<file path="src/rtl/smb_serial_ctrl_if.sv">
// Bus bundle between the serial message controller and the switch box.
interface smb_serial_ctrl_if;
    logic       serIn;
    logic [1:0] LB;
    logic [3:0] shEn;
    logic       serOut;
    logic       busy;
    logic       done;
    logic [3:0] msgCnt0;
    logic [3:0] msgCnt1;
    logic [3:0] msgCnt2;
    logic [3:0] msgCnt3;

    modport master (
        output serIn,
        input  LB, shEn, serOut, busy, done,
        input  msgCnt0, msgCnt1, msgCnt2, msgCnt3
    );

    modport slave (
        input  serIn,
        output LB, shEn, serOut, busy, done,
        output msgCnt0, msgCnt1, msgCnt2, msgCnt3
    );
endinterface

</file>
<file path="src/rtl/smb_serial_ctrl.sv">
// Serial message controller: decodes start/address/length/data frames,
// steers the data bits to one of four ports and counts delivered messages.
module smb_serial_ctrl (
    input  logic              clk,
    input  logic              rst,
    smb_serial_ctrl_if.slave  bus
);

    typedef enum logic [2:0] {
        IDLE = 3'd0,
        ADDR = 3'd1,
        LEN  = 3'd2,
        DATA = 3'd3,
        DONE = 3'd4
    } state_t;

    state_t     state, state_nx;
    logic [1:0] addr_r;
    logic [1:0] lb_r;
    logic [3:0] len_r;
    logic [2:0] bit_cnt;
    logic [3:0] cnt [4];
    logic [3:0] len_shift;
    logic [3:0] shen_c;
    logic       serout_c;
    logic       busy_c;
    logic       done_c;

    assign len_shift = {len_r[2:0], bus.serIn};

    // State register.
    always_ff @(posedge clk) begin
        if (rst) state <= IDLE;
        else     state <= state_nx;
    end

    // Next-state decode and per-state outputs; outputs forced idle while in reset.
    always_comb begin
        state_nx = state;
        shen_c   = '0;
        serout_c = 1'b0;
        busy_c   = 1'b0;
        done_c   = 1'b0;
        case (state)
            IDLE: begin
                if (!bus.serIn) state_nx = ADDR;
            end
            ADDR: begin
                busy_c = 1'b1;
                if (bit_cnt == 3'd1) state_nx = LEN;
            end
            LEN: begin
                busy_c = 1'b1;
                if (bit_cnt == 3'd3) state_nx = (len_shift != 4'd0) ? DATA : DONE;
            end
            DATA: begin
                busy_c   = 1'b1;
                shen_c   = 4'b0001 << lb_r;
                serout_c = bus.serIn;
                if (len_r == 4'd1) state_nx = DONE;
            end
            DONE: begin
                busy_c   = 1'b1;
                done_c   = 1'b1;
                state_nx = IDLE;
            end
            default: state_nx = IDLE;
        endcase
        if (rst) begin
            shen_c   = '0;
            serout_c = 1'b0;
            busy_c   = 1'b0;
            done_c   = 1'b0;
        end
    end

    // Address/length shift registers, bit counter and per-port message counters.
    always_ff @(posedge clk) begin
        if (rst) begin
            addr_r  <= '0;
            lb_r    <= '0;
            len_r   <= '0;
            bit_cnt <= '0;
            for (int unsigned i = 0; i < 4; i++) cnt[i] <= '0;
        end else begin
            bit_cnt <= (state_nx != state || state == IDLE) ? 3'd0 : bit_cnt + 3'd1;
            case (state)
                ADDR: begin
                    addr_r <= {addr_r[0], bus.serIn};
                    if (bit_cnt == 3'd1) lb_r <= {addr_r[0], bus.serIn};
                end
                LEN:  len_r <= len_shift;
                DATA: len_r <= len_r - 4'd1;
                DONE: cnt[lb_r] <= cnt[lb_r] + 4'd1;
                default: ;
            endcase
        end
    end

    assign bus.LB      = lb_r;
    assign bus.shEn    = shen_c;
    assign bus.serOut  = serout_c;
    assign bus.busy    = busy_c;
    assign bus.done    = done_c;
    assign bus.msgCnt0 = cnt[0];
    assign bus.msgCnt1 = cnt[1];
    assign bus.msgCnt2 = cnt[2];
    assign bus.msgCnt3 = cnt[3];

endmodule

</file>
<file path="src/flat_wrapper.sv">
// flat-port wrapper written by rule: the top's interface ports become plain ports
module smb_serial_ctrl_flat 
  (clk, rst, bus_serIn, bus_LB, bus_shEn, bus_serOut, bus_busy, bus_done, bus_msgCnt0, bus_msgCnt1, bus_msgCnt2, bus_msgCnt3);
  smb_serial_ctrl_if bus_i ();
  input  logic clk;
  input  logic rst;
  input wire logic [$bits(bus_i.serIn)-1:0] bus_serIn;
  output wire logic [$bits(bus_i.LB)-1:0] bus_LB;
  output wire logic [$bits(bus_i.shEn)-1:0] bus_shEn;
  output wire logic [$bits(bus_i.serOut)-1:0] bus_serOut;
  output wire logic [$bits(bus_i.busy)-1:0] bus_busy;
  output wire logic [$bits(bus_i.done)-1:0] bus_done;
  output wire logic [$bits(bus_i.msgCnt0)-1:0] bus_msgCnt0;
  output wire logic [$bits(bus_i.msgCnt1)-1:0] bus_msgCnt1;
  output wire logic [$bits(bus_i.msgCnt2)-1:0] bus_msgCnt2;
  output wire logic [$bits(bus_i.msgCnt3)-1:0] bus_msgCnt3;
  assign bus_i.serIn = bus_serIn;
  assign bus_LB = bus_i.LB;
  assign bus_shEn = bus_i.shEn;
  assign bus_serOut = bus_i.serOut;
  assign bus_busy = bus_i.busy;
  assign bus_done = bus_i.done;
  assign bus_msgCnt0 = bus_i.msgCnt0;
  assign bus_msgCnt1 = bus_i.msgCnt1;
  assign bus_msgCnt2 = bus_i.msgCnt2;
  assign bus_msgCnt3 = bus_i.msgCnt3;
  smb_serial_ctrl u_core (.clk(clk), .rst(rst), .bus(bus_i));
endmodule
</file>
<file path="config.mk">
export PLATFORM = ihp-sg13g2
export DESIGN_NAME = smb_serial_ctrl_flat
export DESIGN_NICKNAME = d
export VERILOG_FILES = /design/src/rtl/smb_serial_ctrl_if.sv /design/src/rtl/smb_serial_ctrl.sv /design/src/flat_wrapper.sv
export SDC_FILE = /design/constraint.sdc
export NUM_CORES = 1
export LEC_CHECK = 0
export BUFFER_PORTS_ARGS = -buffer_cell sg13g2_buf_2
export CAP_MARGIN = 20
export CORE_MARGIN = 17
export CORE_UTILIZATION = 50
export DETAILED_ROUTE_END_ITERATION = 10
export GPL_TIMING_DRIVEN = 0
export PLACE_DENSITY_LB_ADDON = 0.12
export SLEW_MARGIN = 40
export SYNTH_ARGS = -nofsm -noshare
export SYNTH_HDL_FRONTEND = slang
export SYNTH_SLANG_ARGS = --single-unit
</file>
<file path="constraint.sdc">
create_clock -name clk -period 2.19 [get_ports clk]
set_input_delay 0.657 -clock clk [delete_from_list [all_inputs] [get_ports clk]]
set_output_delay 0.657 -clock clk [all_outputs]
set_load 0.03 [all_outputs]
</file>
After elaboration in Yosys (flattened, before gate mapping)
Memories as Yosys holds them, arrays and structs flattened. A register that Yosys moved wholly into a read port is not among the register bits.
Cells that the tools add are included.
Word-level totals
  ROM bits: 0
  flip-flop bits (word level): 13
  RAM bits: 16
  memories: 1
  bits in latches: 0
  output and inout port bits: 25
  input port bits: 3
  logic and storage cells: 49
Operators by class
  equality and inequality tests: 8
  divide/modulo/power cells: 0
  shifts and indexed selects: 1
  reductions and logical operators: 8
  magnitude comparators: 0
  bitwise logic cells: 0
  add/subtract/negate cells: 3
  multipliers: 0
  mux-type cells: 23
Memories
  u_core.cnt: words 4, width 4, read ports 5, clocked after Yosys merged registers in 1, write ports 4, line smb_serial_ctrl.sv:22  | logic [3:0] cnt [4];
Operator list (number)
  $mux W3: 5
  $mux W4: 3
  $pmux W3 S4: 1
  $mux W1: 10
  $eq A3 B2 Y1 const B: 3
  $pmux W4 S2: 1
  $reduce_or A4 Y1: 2
  $eq A3 B1 Y1 const B: 2
  $mux W2: 3
  $add A4 B1 Y4 const B: 1
  $eq A4 B1 Y1 const B: 1
  $reduce_bool A4 Y1: 1
  $shl A1 B2 Y4 const A: 1
  $sub A4 B1 Y4 const B: 1
  $add A3 B1 Y3 const B: 1
  $eq A3 B3 Y1 const B: 1
  $logic_not A3 Y1: 1
  $ne A3 B3 Y1: 1
  $reduce_and A2 Y1: 1
  $reduce_bool A2 Y1: 1
  $reduce_or A2 Y1: 1
  $logic_or A1 B1 Y1: 1

Depth between registers and ports, before layout
Gate-level depths: netlist of run 1.
  word-level depth: 7
  gate-level depth with buffers: 6
  depth with buffers taken out: 4

Least setup slack after synthesis of run 1
Ideal clock, no wire load.
  kind: input-to-output
  start point: in rst
  end point: out bus_busy
  arrival: 1283 ps
  setup slack: 250 ps
  required time: 1533 ps
  stages on the path: 4
  buffers on the path: 3
  path through: buf_2 buf_1 buf_1 nor2_1
On the way
  word-level cells in the longest chain between the ends: 1
Ends and longest elaborated chain
  start: declaration: line flat_wrapper.sv:6  | input logic rst;
  $mux W1: line smb_serial_ctrl.sv:69  | if (rst) begin
  end: declaration: line flat_wrapper.sv:11  | output wire logic [$bits(bus_i.busy)-1:0] bus_busy;
No other way between the ends.

Worst setup path after layout of run 1
Same ends and word-level chain as after synthesis.

==> run_results.csv, run 1 <==
group,metric,value,unit
timing,whs,0.310,ns
timing,finalHoldViolCount,0,
cts,cts_root_buf,"buf_4",
placed_design,placed_area,3620,um2
timing,min_period,2.13,ns
worst_setup_path,path_max_fanout,8,
drt,top_layer,"Metal4",
power,p_comb_share,5.9,%
placed_design,hpwl,4260,um
worst_setup_path,startpoint_type,"primary input",
floorplan,die_area,12800,um2
drt,drc,0,
logic_synthesis,yosysWarnings,1,
logic_synthesis,syn_area,3120,um2
floorplan,start_util,52.7,%
timing,drv_fanout,0,
power,p_clk_share,25.1,%
timing,fmax,0.470,GHz
worst_hold_path,worst_hold_path_type,"flip-flop to flip-flop",
drt,ant_nets,0,
drt,vias_per_cell,5.69,
cts,cts_sinks,31,
cts,insertion_delay,0.22,ns
grt,grt_pass1_vias,1478,
floorplan,ioPinCount,28,
logic_synthesis,syn_inst,176,
floorplan,fp.dieH,113,um
cts,post-cts-setup-buffers,0,
cts,htree_num_levels,3,
floorplan,fp.coreArea,5910,um2
worst_setup_path,critPathArrivalTime,1.47,ns
power,p_seq_share,69.0,%
grt,grt_pass1_wl,8910,um
floorplan,rows,20,
power,swShare,15.8,%
cts,cts_tree,"done",
cells_and_area,design_area,3770,um2
timing,setup_viol,0,
worst_setup_path,cp-end-kind,"output pin",
cells_and_area,syn2layout_area_growth,21.1,%
worst_setup_path,worstSetupPathType,"primary input to output pin",
power,p_per_area,300,nW/um2
logic_synthesis,ys_ff_latch,31,
grt,gr-total-overflow,0,
cells_and_area,diodes,0,
cts,clockBufferDepth,2,
drt,wl_metal3,2520,um
floorplan,tapCellCount,0,
drt,vias,1416,
power,vdd_ir_drop_max,1.70,mV
grt,grt_antenna_before_repair,0,
cells_and_area,drive_above_1_share,20.5,%
drt,wl,5530,um
logic_synthesis,synth_seq_area_share,48.7,%
power,switchingPower,178,uW
worst_setup_path,required,1.53,ns
timing,rsz0062_at_grt,"false",
placed_design,routabilityCongestion,0.509,
worst_setup_path,r2r_setup_slack,0.89,ns
timing,clock_skew,0.00441,ns
floorplan,die_x,113,um
placed_design,port_buffers,26,
timing,tightest_slew,0.406,ns
cts,cts.clk_slew.worst_paths,0.03,ns
cts,cts_made_buffers,9,
drt,drt_iter0_drc,85,
grt,grt_usage,6.42,%
cells_and_area,nNetsFinal,253,
power,p_leak,0.149,uW
power,p_int,953,uW
timing,tns,0,ns
outcome,status,"complete, no violations",
drt,wl_metal4,27,um
run,cap_violations,0,
timing,slew_violations,0,
drt,wl_per_cell,22.2,um
logic_synthesis,syn_area_per_cell,17.7,um2
grt,grt_max_degree,9,
drt,dr.pass1.iters,4,
timing,relSlewSlack,83.8,%
logic_synthesis,ys_types,29,
timing,fin_crit_sh,97.1,%
drt,wl_metal2,2990,um
-- per-stage QoR --
step | power, uW | setup WS, ns | std cells | util (%)
after detailed placement | 853 | -0.176 | 239 | 61.2
after global routing | 1170 | 0.00873 | 249 | 63.8
after CTS | 1140 | 0.00896 | 249 | 63.6
after floorplan | 837 | 0.250 | 206 | -
after global placement | 849 | 0.109 | 232 | 60.3
final | 1130 | 0.0636 | 249 | 63.8
-- critical path: stages --
cell,delay [ns]
buf_2,0.06
buf_2,0.12
buf_1,0.12
buf_2,0.13
buf_2,0.11
buf_4,0.12
nor2_1,0.05
buf_2,0.11
-- routing by layer --
layer	vias up	track usage (%)
Metal3	14	10.2
Metal4	0	0
Metal2	637	16.2
Metal1	765	-
Metal5	-	0
-- cells in the final DEF, fill, tap and decap left out, drive strengths merged --
| cell | n |
|---|---|
| xor2 | 3 |
| mux2 | 6 |
| a21oi | 19 |
| a221oi | 2 |
| nor4 | 11 |
| nor3 | 8 |
| and2 | 5 |
| dfrbpq | 31 |
| nand2b | 8 |
| o21ai | 11 |
| nand3 | 6 |
| nand2 | 7 |
| nand3b | 1 |
| a21o | 3 |
| or4 | 2 |
| nor2b | 8 |
| buf | 50 |
| nand4 | 1 |
| nor2 | 16 |
| inv | 10 |
| xnor2 | 3 |
| tiehi | 31 |
| or2 | 3 |
| mux4 | 4 |
-- repair_timing --
item,in CTS,in global routing
hold buffers,0,0
gates cloned,0,0
hold endpoints to repair,0,0
setup endpoints to repair,1,2
resized for setup,3,3
-- power groups by stage --
stage                     Sequential, uW  Combinational (uW)  Clock (uW)
final                                780                66.7         284
after CTS                            780                64.7         292
after floorplan                      788                48.9           0
after global placement               789                59.9           0
after global routing                 780                73.2         319
after detailed placement             789                63.8           0
-- registers in the layout, indices dropped and copies added, names as in the netlist, named ones only --
| signal | count |
|---|---|
| u_core.len_r | 4 |
| u_core.cnt | 16 |
| u_core.state | 3 |
| u_core.addr_r | 1 |
| u_core.bit_cnt | 3 |
| u_core.bus.LB | 2 |
-- cells in the mapped netlist --
| cell | instances | area (um2) |
|---|---|---|
| nand2b_1 | 8 | 72.6 |
| buf_1 | 2 | 14.5 |
| nor2_1 | 16 | 116 |
| nand4_1 | 1 | 10.9 |
| nor4_1 | 7 | 76.2 |
| nor3_1 | 7 | 63.5 |
| a21oi_1 | 19 | 172 |
| xor2_1 | 3 | 43.5 |
| xnor2_1 | 3 | 43.5 |
| nand3_1 | 6 | 54.4 |
| or2_1 | 3 | 27.2 |
| nor2b_1 | 8 | 72.6 |
| nor4_2 | 4 | 87.1 |
| and2_1 | 5 | 45.4 |
| nand2_1 | 7 | 50.8 |
| dfrbpq_1 | 31 | 1520 |
| o21ai_1 | 11 | 99.8 |
| nor3_2 | 1 | 16.3 |
| mux4_1 | 4 | 152 |
| mux2_1 | 6 | 109 |
| or4_1 | 2 | 29.0 |
| inv_1 | 9 | 49.0 |
| buf_2 | 2 | 18.1 |
| buf_4 | 1 | 14.5 |
| nand3b_1 | 1 | 12.7 |
| a21o_1 | 3 | 38.1 |
| tiehi | 1 | 7.26 |
| buf_8 | 3 | 70.8 |
| a221oi_1 | 2 | 29.0 |
-- area by class of cell --
| cell class | instances | area (um2) |
|---|---|---|
| Multi-Input combinational cell | 127 | 1430 |
| Timing Repair Buffer | 33 | 298 |
| Clock inverter | 1 | 5.44 |
| Inverter | 9 | 49.0 |
| Buffer | 8 | 120 |
| Fill cell | 317 | 2140 |
| Sequential cell | 31 | 1520 |
| Tie cell | 31 | 225 |
| Clock buffer | 9 | 131 |
-- path summary, 6_finish.rpt --
path,startpoint,to,cells after the start
min reg2reg,u_core.addr_r[0]$_SDFFE_PP0P_,u_core.addr_r[0]$_SDFFE_PP0P_,2
min,u_core.addr_r[0]$_SDFFE_PP0P_,u_core.addr_r[0]$_SDFFE_PP0P_,2
max,rst,bus_busy,8
max reg2reg,u_core.state[1]$_SDFF_PP0_,u_core.cnt[0][1]$_SDFFCE_PN0P_,6
-- kinds of logic (layout without fill, tap and decap cells) --
kind of cell | after synthesis | count (layout) | share of synthesized area (%)
flip-flops | 31 | 31 | 48.7
XOR/XNOR | 6 | 6 | 2.80
AO/OA/AOI/OAI | 35 | 35 | 10.9
other | 1 | 31 | 0.233
AND/OR/NAND/NOR | 76 | 76 | 23.6
multiplexers | 10 | 10 | 8.39
buffers and inverters | 17 | 60 | 5.36
Power figures use the tool's default switching activity.
==> run 2: changes to the inputs <==
GPL_ROUTABILITY_DRIVEN = 0   (was not set)
clock period = 2.01 ns   (was 2.19 ns; I/O delays follow)
==> run 2 against run 1 <==
  * Clock skew is 0.00077 ns lower
  * Utilization grew 0.43 points
  * Hold slack worse by 0.0012 ns
  * Flip-flop and latch count is the same
  * Cell count grew 0.40%
  * Via count is 0.71% lower
  * Power increased by 8.9%
  * Register-to-register slack got worse by 0.17 ns
  * Clock power grew 8.5%
  * Setup slack worse by 0.018 ns
  * Design area grew 0.67%
==> run_results.csv, run 2 (synthesized netlist as in run 1, its figures left out) <==
group,metric,value,unit
timing,fmax,0.509,GHz
cts,insertion_delay,0.21,ns
cells_and_area,final_cells,250,
run,cap_violations,0,
cts,cts_root_buf,"buf_4",
power,vdd_ir_drop_max,2.72,mV
cells_and_area,reg_top3,"u_core.cnt (16), u_core.len_r (4)",
drt,ant_nets,0,
worst_setup_path,startpoint_type,"primary input",
worst_setup_path,reg2reg_depth,6,
floorplan,die_x,113,um
worst_setup_path,worstSetupPathType,"primary input to output pin",
power,finalPower,1230,uW
worst_setup_path,r2r_setup_slack,0.72,ns
worst_setup_path,crit_end,"bus_busy",
drt,wl_per_cell,22.4,um
placed_design,hpwl,4260,um
drt,vias,1406,
worst_setup_path,cp-end-kind,"output pin",
placed_design,placedCellCount,239,
cts,cts_made_buffers,9,
grt,grt_antenna_before_repair,0,
cts,cts_sinks,31,
timing,finalHoldViolCount,0,
cells_and_area,largest_reg_flops,16,
timing,tns,0,ns
outcome,status,"complete, no violations",
worst_setup_path,path_max_fanout,8,
power,p_per_area,324,nW/um2
cells_and_area,diodes,0,
worst_setup_path,required,1.41,ns
cells_and_area,regMostFlops,"u_core.cnt",
floorplan,rows,20,
cts,clockBufferDepth,2,
timing,clock_skew,0.00364,ns
cts,cts_tree,"done",
cells_and_area,fillers,314,
worst_hold_path,worst_hold_path_type,"flip-flop to flip-flop",
grt,grt_max_degree,9,
timing,min_period,1.96,ns
placed_design,port_buffers,26,
drt,dr.pass1.iters,4,
timing,relSlewSlack,84.2,%
drt,vias_per_cell,5.62,
worst_setup_path,max_stage_delay,0.12,ns
cells_and_area,drive_above_1_share,21.2,%
cells_and_area,final_cell_mix,"buf_2, dfrbpq_1, tiehi",
timing,rsz0062_at_grt,"true",
timing,setup_viol,0,
floorplan,ioPinCount,28,
grt,grt_usage,6.49,%
worst_setup_path,crit_start,"rst",
cells_and_area,design_area,3800,um2
floorplan,die_area,12800,um2
worst_setup_path,r2r-end,"u_core.cnt[0][1]$_SDFFCE_PN0P_",
worst_setup_path,cpMaxStageDelayCell,"buf_2",
grt,gr-total-overflow,0,
grt,grt_pass1_vias,1482,
power,p_leak,0.148,uW
cts,cts.clk_slew.worst_paths,0.03,ns
placed_design,placed_area,3620,um2
floorplan,fp.coreArea,5910,um2
drt,drt_iter0_drc,83,
worst_setup_path,crit_chain,"buf_2, buf_2, buf_2, buf_4, buf_2, buf_8, nor2_1, buf_2",
cells_and_area,syn2layout_area_growth,22.0,%
drt,wl,5590,um
timing,fin_ws,0.0452,ns
timing,slew_violations,0,
cells_and_area,nNetsFinal,254,
worst_setup_path,critPathArrivalTime,1.36,ns
drt,drc,0,
timing,tightest_slew,0.395,ns
cts,cts_hold_buf,0,
cts,htree_num_levels,3,
worst_setup_path,r2r-start,"u_core.state[1]$_SDFF_PP0_",
floorplan,tapCellCount,0,
placed_design,dp_slack,-0.248,ns
timing,drv_fanout,0,
floorplan,fp.dieH,113,um
worst_setup_path,crit_top_cell,"buf_2",
floorplan,start_util,52.7,%
grt,grt_pass1_wl,9010,um
timing,fin_crit_sh,97.8,%
## run 2: changes by cell type in the layout (fill, tap and decap cells not counted)
cell,previous run,this run
buf_8,3,4
inv_1,10,9
inv_2,0,1
## run 2: power by group
part           total, uW  internal (uW)  switching, uW
clock network        308            165            143
logic               74.6           29.8           44.8
registers            850            845           5.13
## run 2: worst max-delay path, delay by kind of cell
kind | cells | cell delay, ns
buf+inv | 7 | 0.70
simple gates | 1 | 0.06
## run 2: cell type report
| type | instances | area (um2) | share of cell area (%) |
|---|---|---|---|
| Buffer | 8 | 122 | 3.20 |
| Clock buffer | 9 | 131 | 3.44 |
| Clock inverter | 1 | 5.44 | 0.143 |
| Inverter | 9 | 50.8 | 1.34 |
| Multi-Input combinational cell | 127 | 1430 | 37.6 |
| Sequential cell | 31 | 1520 | 40.0 |
| Tie cell | 31 | 225 | 5.92 |
| Timing Repair Buffer | 34 | 319 | 8.40 |
## run 2: metrics by stage
stage	hold WS [ns]	utilization [%]
floorplan	0.282	-
global placement	0.303	60.3
detailed placement	0.303	61.2
CTS	0.312	64.0
global route	0.326	64.2
finish	0.309	64.2
## run 2: repair_timing
action | CTS | global route
setup endpoints to repair | 6 | 6
setup buffers | 0 | 1
pin swaps | 0 | 1
gates resized for setup | 7 | 3
## run 2: worst min path at each step
stage / startpoint / depth (start not counted) / to / slack, ns
3_3_place_gp: u_core.cnt[1][0]$_SDFFCE_PN0P_ / 2 / u_core.cnt[1][0]$_SDFFCE_PN0P_ / 0.30
3_5_place_dp: u_core.addr_r[0]$_SDFFE_PP0P_ / 2 / u_core.bus.LB[1]$_SDFFE_PP0P_ / 0.30
4_1_cts: u_core.addr_r[0]$_SDFFE_PP0P_ / 2 / u_core.addr_r[0]$_SDFFE_PP0P_ / 0.31
6_report: u_core.addr_r[0]$_SDFFE_PP0P_ / 2 / u_core.addr_r[0]$_SDFFE_PP0P_ / 0.31
2_1_floorplan: u_core.addr_r[0]$_SDFFE_PP0P_ / 2 / flip-flop / 0.28
5_1_grt: u_core.addr_r[0]$_SDFFE_PP0P_ / 2 / u_core.addr_r[0]$_SDFFE_PP0P_ / 0.33
## run 2: metal layers
metal / global-route usage [%] / up-vias / wire length, um
Metal4: 0 / 0 / 31
Metal3: 10.3 / 13 / 2520
Metal2: 16.4 / 625 / 3050
Metal1: - / 768 / -
Metal5: 0 / - / 0
==> run 3: changes to the inputs <==
CORE_UTILIZATION = 35   (was 50)
PLACE_DENSITY_LB_ADDON = not set   (was 0.12)
==> run 3 against run 2 <==
  * Critical path depth stayed put
  * Register-to-register slack worse by 0.03 ns
  * Sequential power hardly changed
  * Clock-buffer cell count stayed put
  * Clock power is 2% lower
  * Largest power group unchanged
  * Highest routed layer unchanged
==> run_results.csv, run 3 (synthesized netlist as in run 1, its figures left out) <==
group,metric,value,unit
cells_and_area,fin_util,44.9,%
worst_setup_path,r2r_setup_slack,0.69,ns
floorplan,ioPinCount,28,
cells_and_area,reg_top3,"u_core.cnt (16), u_core.len_r (4)",
worst_hold_path,whs_path_depth,2,
worst_setup_path,crit_top_cell,"buf_2",
cts,cts_made_buffers,9,
run,cap_violations,0,
timing,clock_skew,0.00372,ns
placed_design,port_buffers,26,
power,vdd_ir_drop_max,1.78,mV
cells_and_area,drive_above_1_share,21.1,%
floorplan,die_area,16500,um2
cts,cts_root_buf,"buf_4",
timing,fmax,0.520,GHz
worst_setup_path,r2r-end,"u_core.cnt[2][1]$_SDFFCE_PN0P_",
worst_setup_path,r2r-start,"u_core.state[1]$_SDFF_PP0_",
cts,cts_tree,"done",
cts,cts.clk_slew.worst_paths,0.03,ns
worst_setup_path,cp-end-kind,"output pin",
worst_setup_path,path_max_fanout,8,
timing,finalHoldViolCount,0,
worst_setup_path,reg2reg_depth,6,
cells_and_area,nNetsFinal,255,
grt,busiest_layer,"Metal2",
cells_and_area,largest_reg_flops,16,
cts,htree_num_levels,3,
cells_and_area,syn2layout_area_growth,22.4,%
cells_and_area,regMostFlops,"u_core.cnt",
grt,grt_use_metal2,13.0,%
timing,tightest_slew,0.418,ns
cells_and_area,final_cells,251,
worst_setup_path,crit_chain,"buf_2, buf_4, buf_2, buf_4, buf_2, buf_8, nor2_1, buf_2",
worst_hold_path,worst_hold_path_type,"flip-flop to flip-flop",
grt,grt_usage,4.97,%
timing,slew_violations,0,
floorplan,rows,24,
drt,wl,5560,um
drt,vias,1400,
grt,grt_pass1_wl,8600,um
grt,gr-total-overflow,0,
worst_setup_path,startpoint_type,"primary input",
floorplan,tapCellCount,0,
grt,grt_pass1_vias,1385,
placed_design,hpwl,4300,um
drt,ant_nets,0,
worst_hold_path,hold_start,"u_core.addr_r[0]$_SDFFE_PP0P_",
drt,wl_per_cell,22.1,um
power,p_per_area,322,nW/um2
timing,setup_viol,0,
outcome,status,"complete, no violations",
drt,vias_per_cell,5.58,
worst_setup_path,critPathArrivalTime,1.32,ns
timing,relSlewSlack,83.3,%
worst_setup_path,cpMaxStageDelayCell,"buf_2",
power,p_leak,0.303,uW
placed_design,placedCellCount,239,
drt,dr.pass1.iters,4,
timing,min_period,1.92,ns
worst_setup_path,max_stage_delay,0.12,ns
cts,clockBufferDepth,2,
grt,grt_use_metal3,7.57,%
timing,fin_crit_sh,95.6,%
worst_setup_path,required,1.41,ns
grt,grt_antenna_before_repair,0,
cts,insertion_delay,0.22,ns
grt,gr-usage-metal4,0,%
floorplan,fp.dieH,128,um
grt,grt_max_degree,9,
drt,drt_iter0_drc,86,
drt,drc,0,
cells_and_area,final_cell_mix,"dfrbpq_1, tiehi, buf_2",
worst_setup_path,worstSetupPathType,"primary input to output pin",
cells_and_area,diodes,0,
timing,drv_fanout,0,
cts,cts_sinks,31,
floorplan,fp.coreArea,8490,um2
floorplan,start_util,36.7,%
floorplan,die_x,128,um
==> run 3: how the worst max path moves through the flow <==
stage,from,endpoint,slack [ns]
5_1_grt,u_core.state[0]$_SDFF_PP0_,bus_shEn[3],-0.007
6_report,rst,bus_busy,0.09
2_1_floorplan,rst,bus_busy,0.18
3_5_place_dp,rst,bus_busy,-0.24
4_1_cts,rst,bus_busy,0.01
3_3_place_gp,rst,bus_busy,0.002
==> run 3: cell type report <==
class	instances	area, um2
fill	539	4680
sequential	31	1520
multi-input combinational	127	1420
timing repair buffer	35	339
tie	31	225
clock buffer	9	131
buffer	8	122
inverter	9	50.8
clock inverter	1	5.44
==> run 3: where the power goes <==
part	total (uW)	internal (uW)	switching [uW]
clock	303	165	138
sequential	850	845	5.05
combinational	74.6	30.3	44.3
==> run 3: layer usage <==
layer	wire length, um	up-vias
Metal1	-	774
Metal2	3100	598
Metal3	2330	28
Metal4	126	0
Metal5	0	-
==> run 3: timing repair <==
action,CTS,global route
setup buffers,1,1
hold buffers,0,0
pin swaps,0,1
endpoints found under the setup margin,6,6
resized for setup,6,4
gates cloned,0,0
==> run 3: worst max-delay path, delay by kind of cell <==
kind	cells	cell delay (ns)
simple gates	1	0.06
buf+inv	7	0.64
==> run 3: through the flow <==
| stage | total power, uW | hold slack (ns) | TNS, ns | worst slack, ns | instance area, um2 |
|---|---|---|---|---|---|
| floorplan | 912 | 0.282 | 0 | 0.178 | 3330 |
| global placement | 926 | 0.302 | 0 | 0.00193 | 3570 |
| detailed placement | 929 | 0.297 | -0.583 | -0.241 | 3620 |
| CTS | 1240 | 0.309 | 0 | 0.0104 | 3790 |
| global route | 1280 | 0.328 | -0.0125 | -0.00665 | 3810 |
| finish | 1230 | 0.304 | 0 | 0.0877 | 3810 |
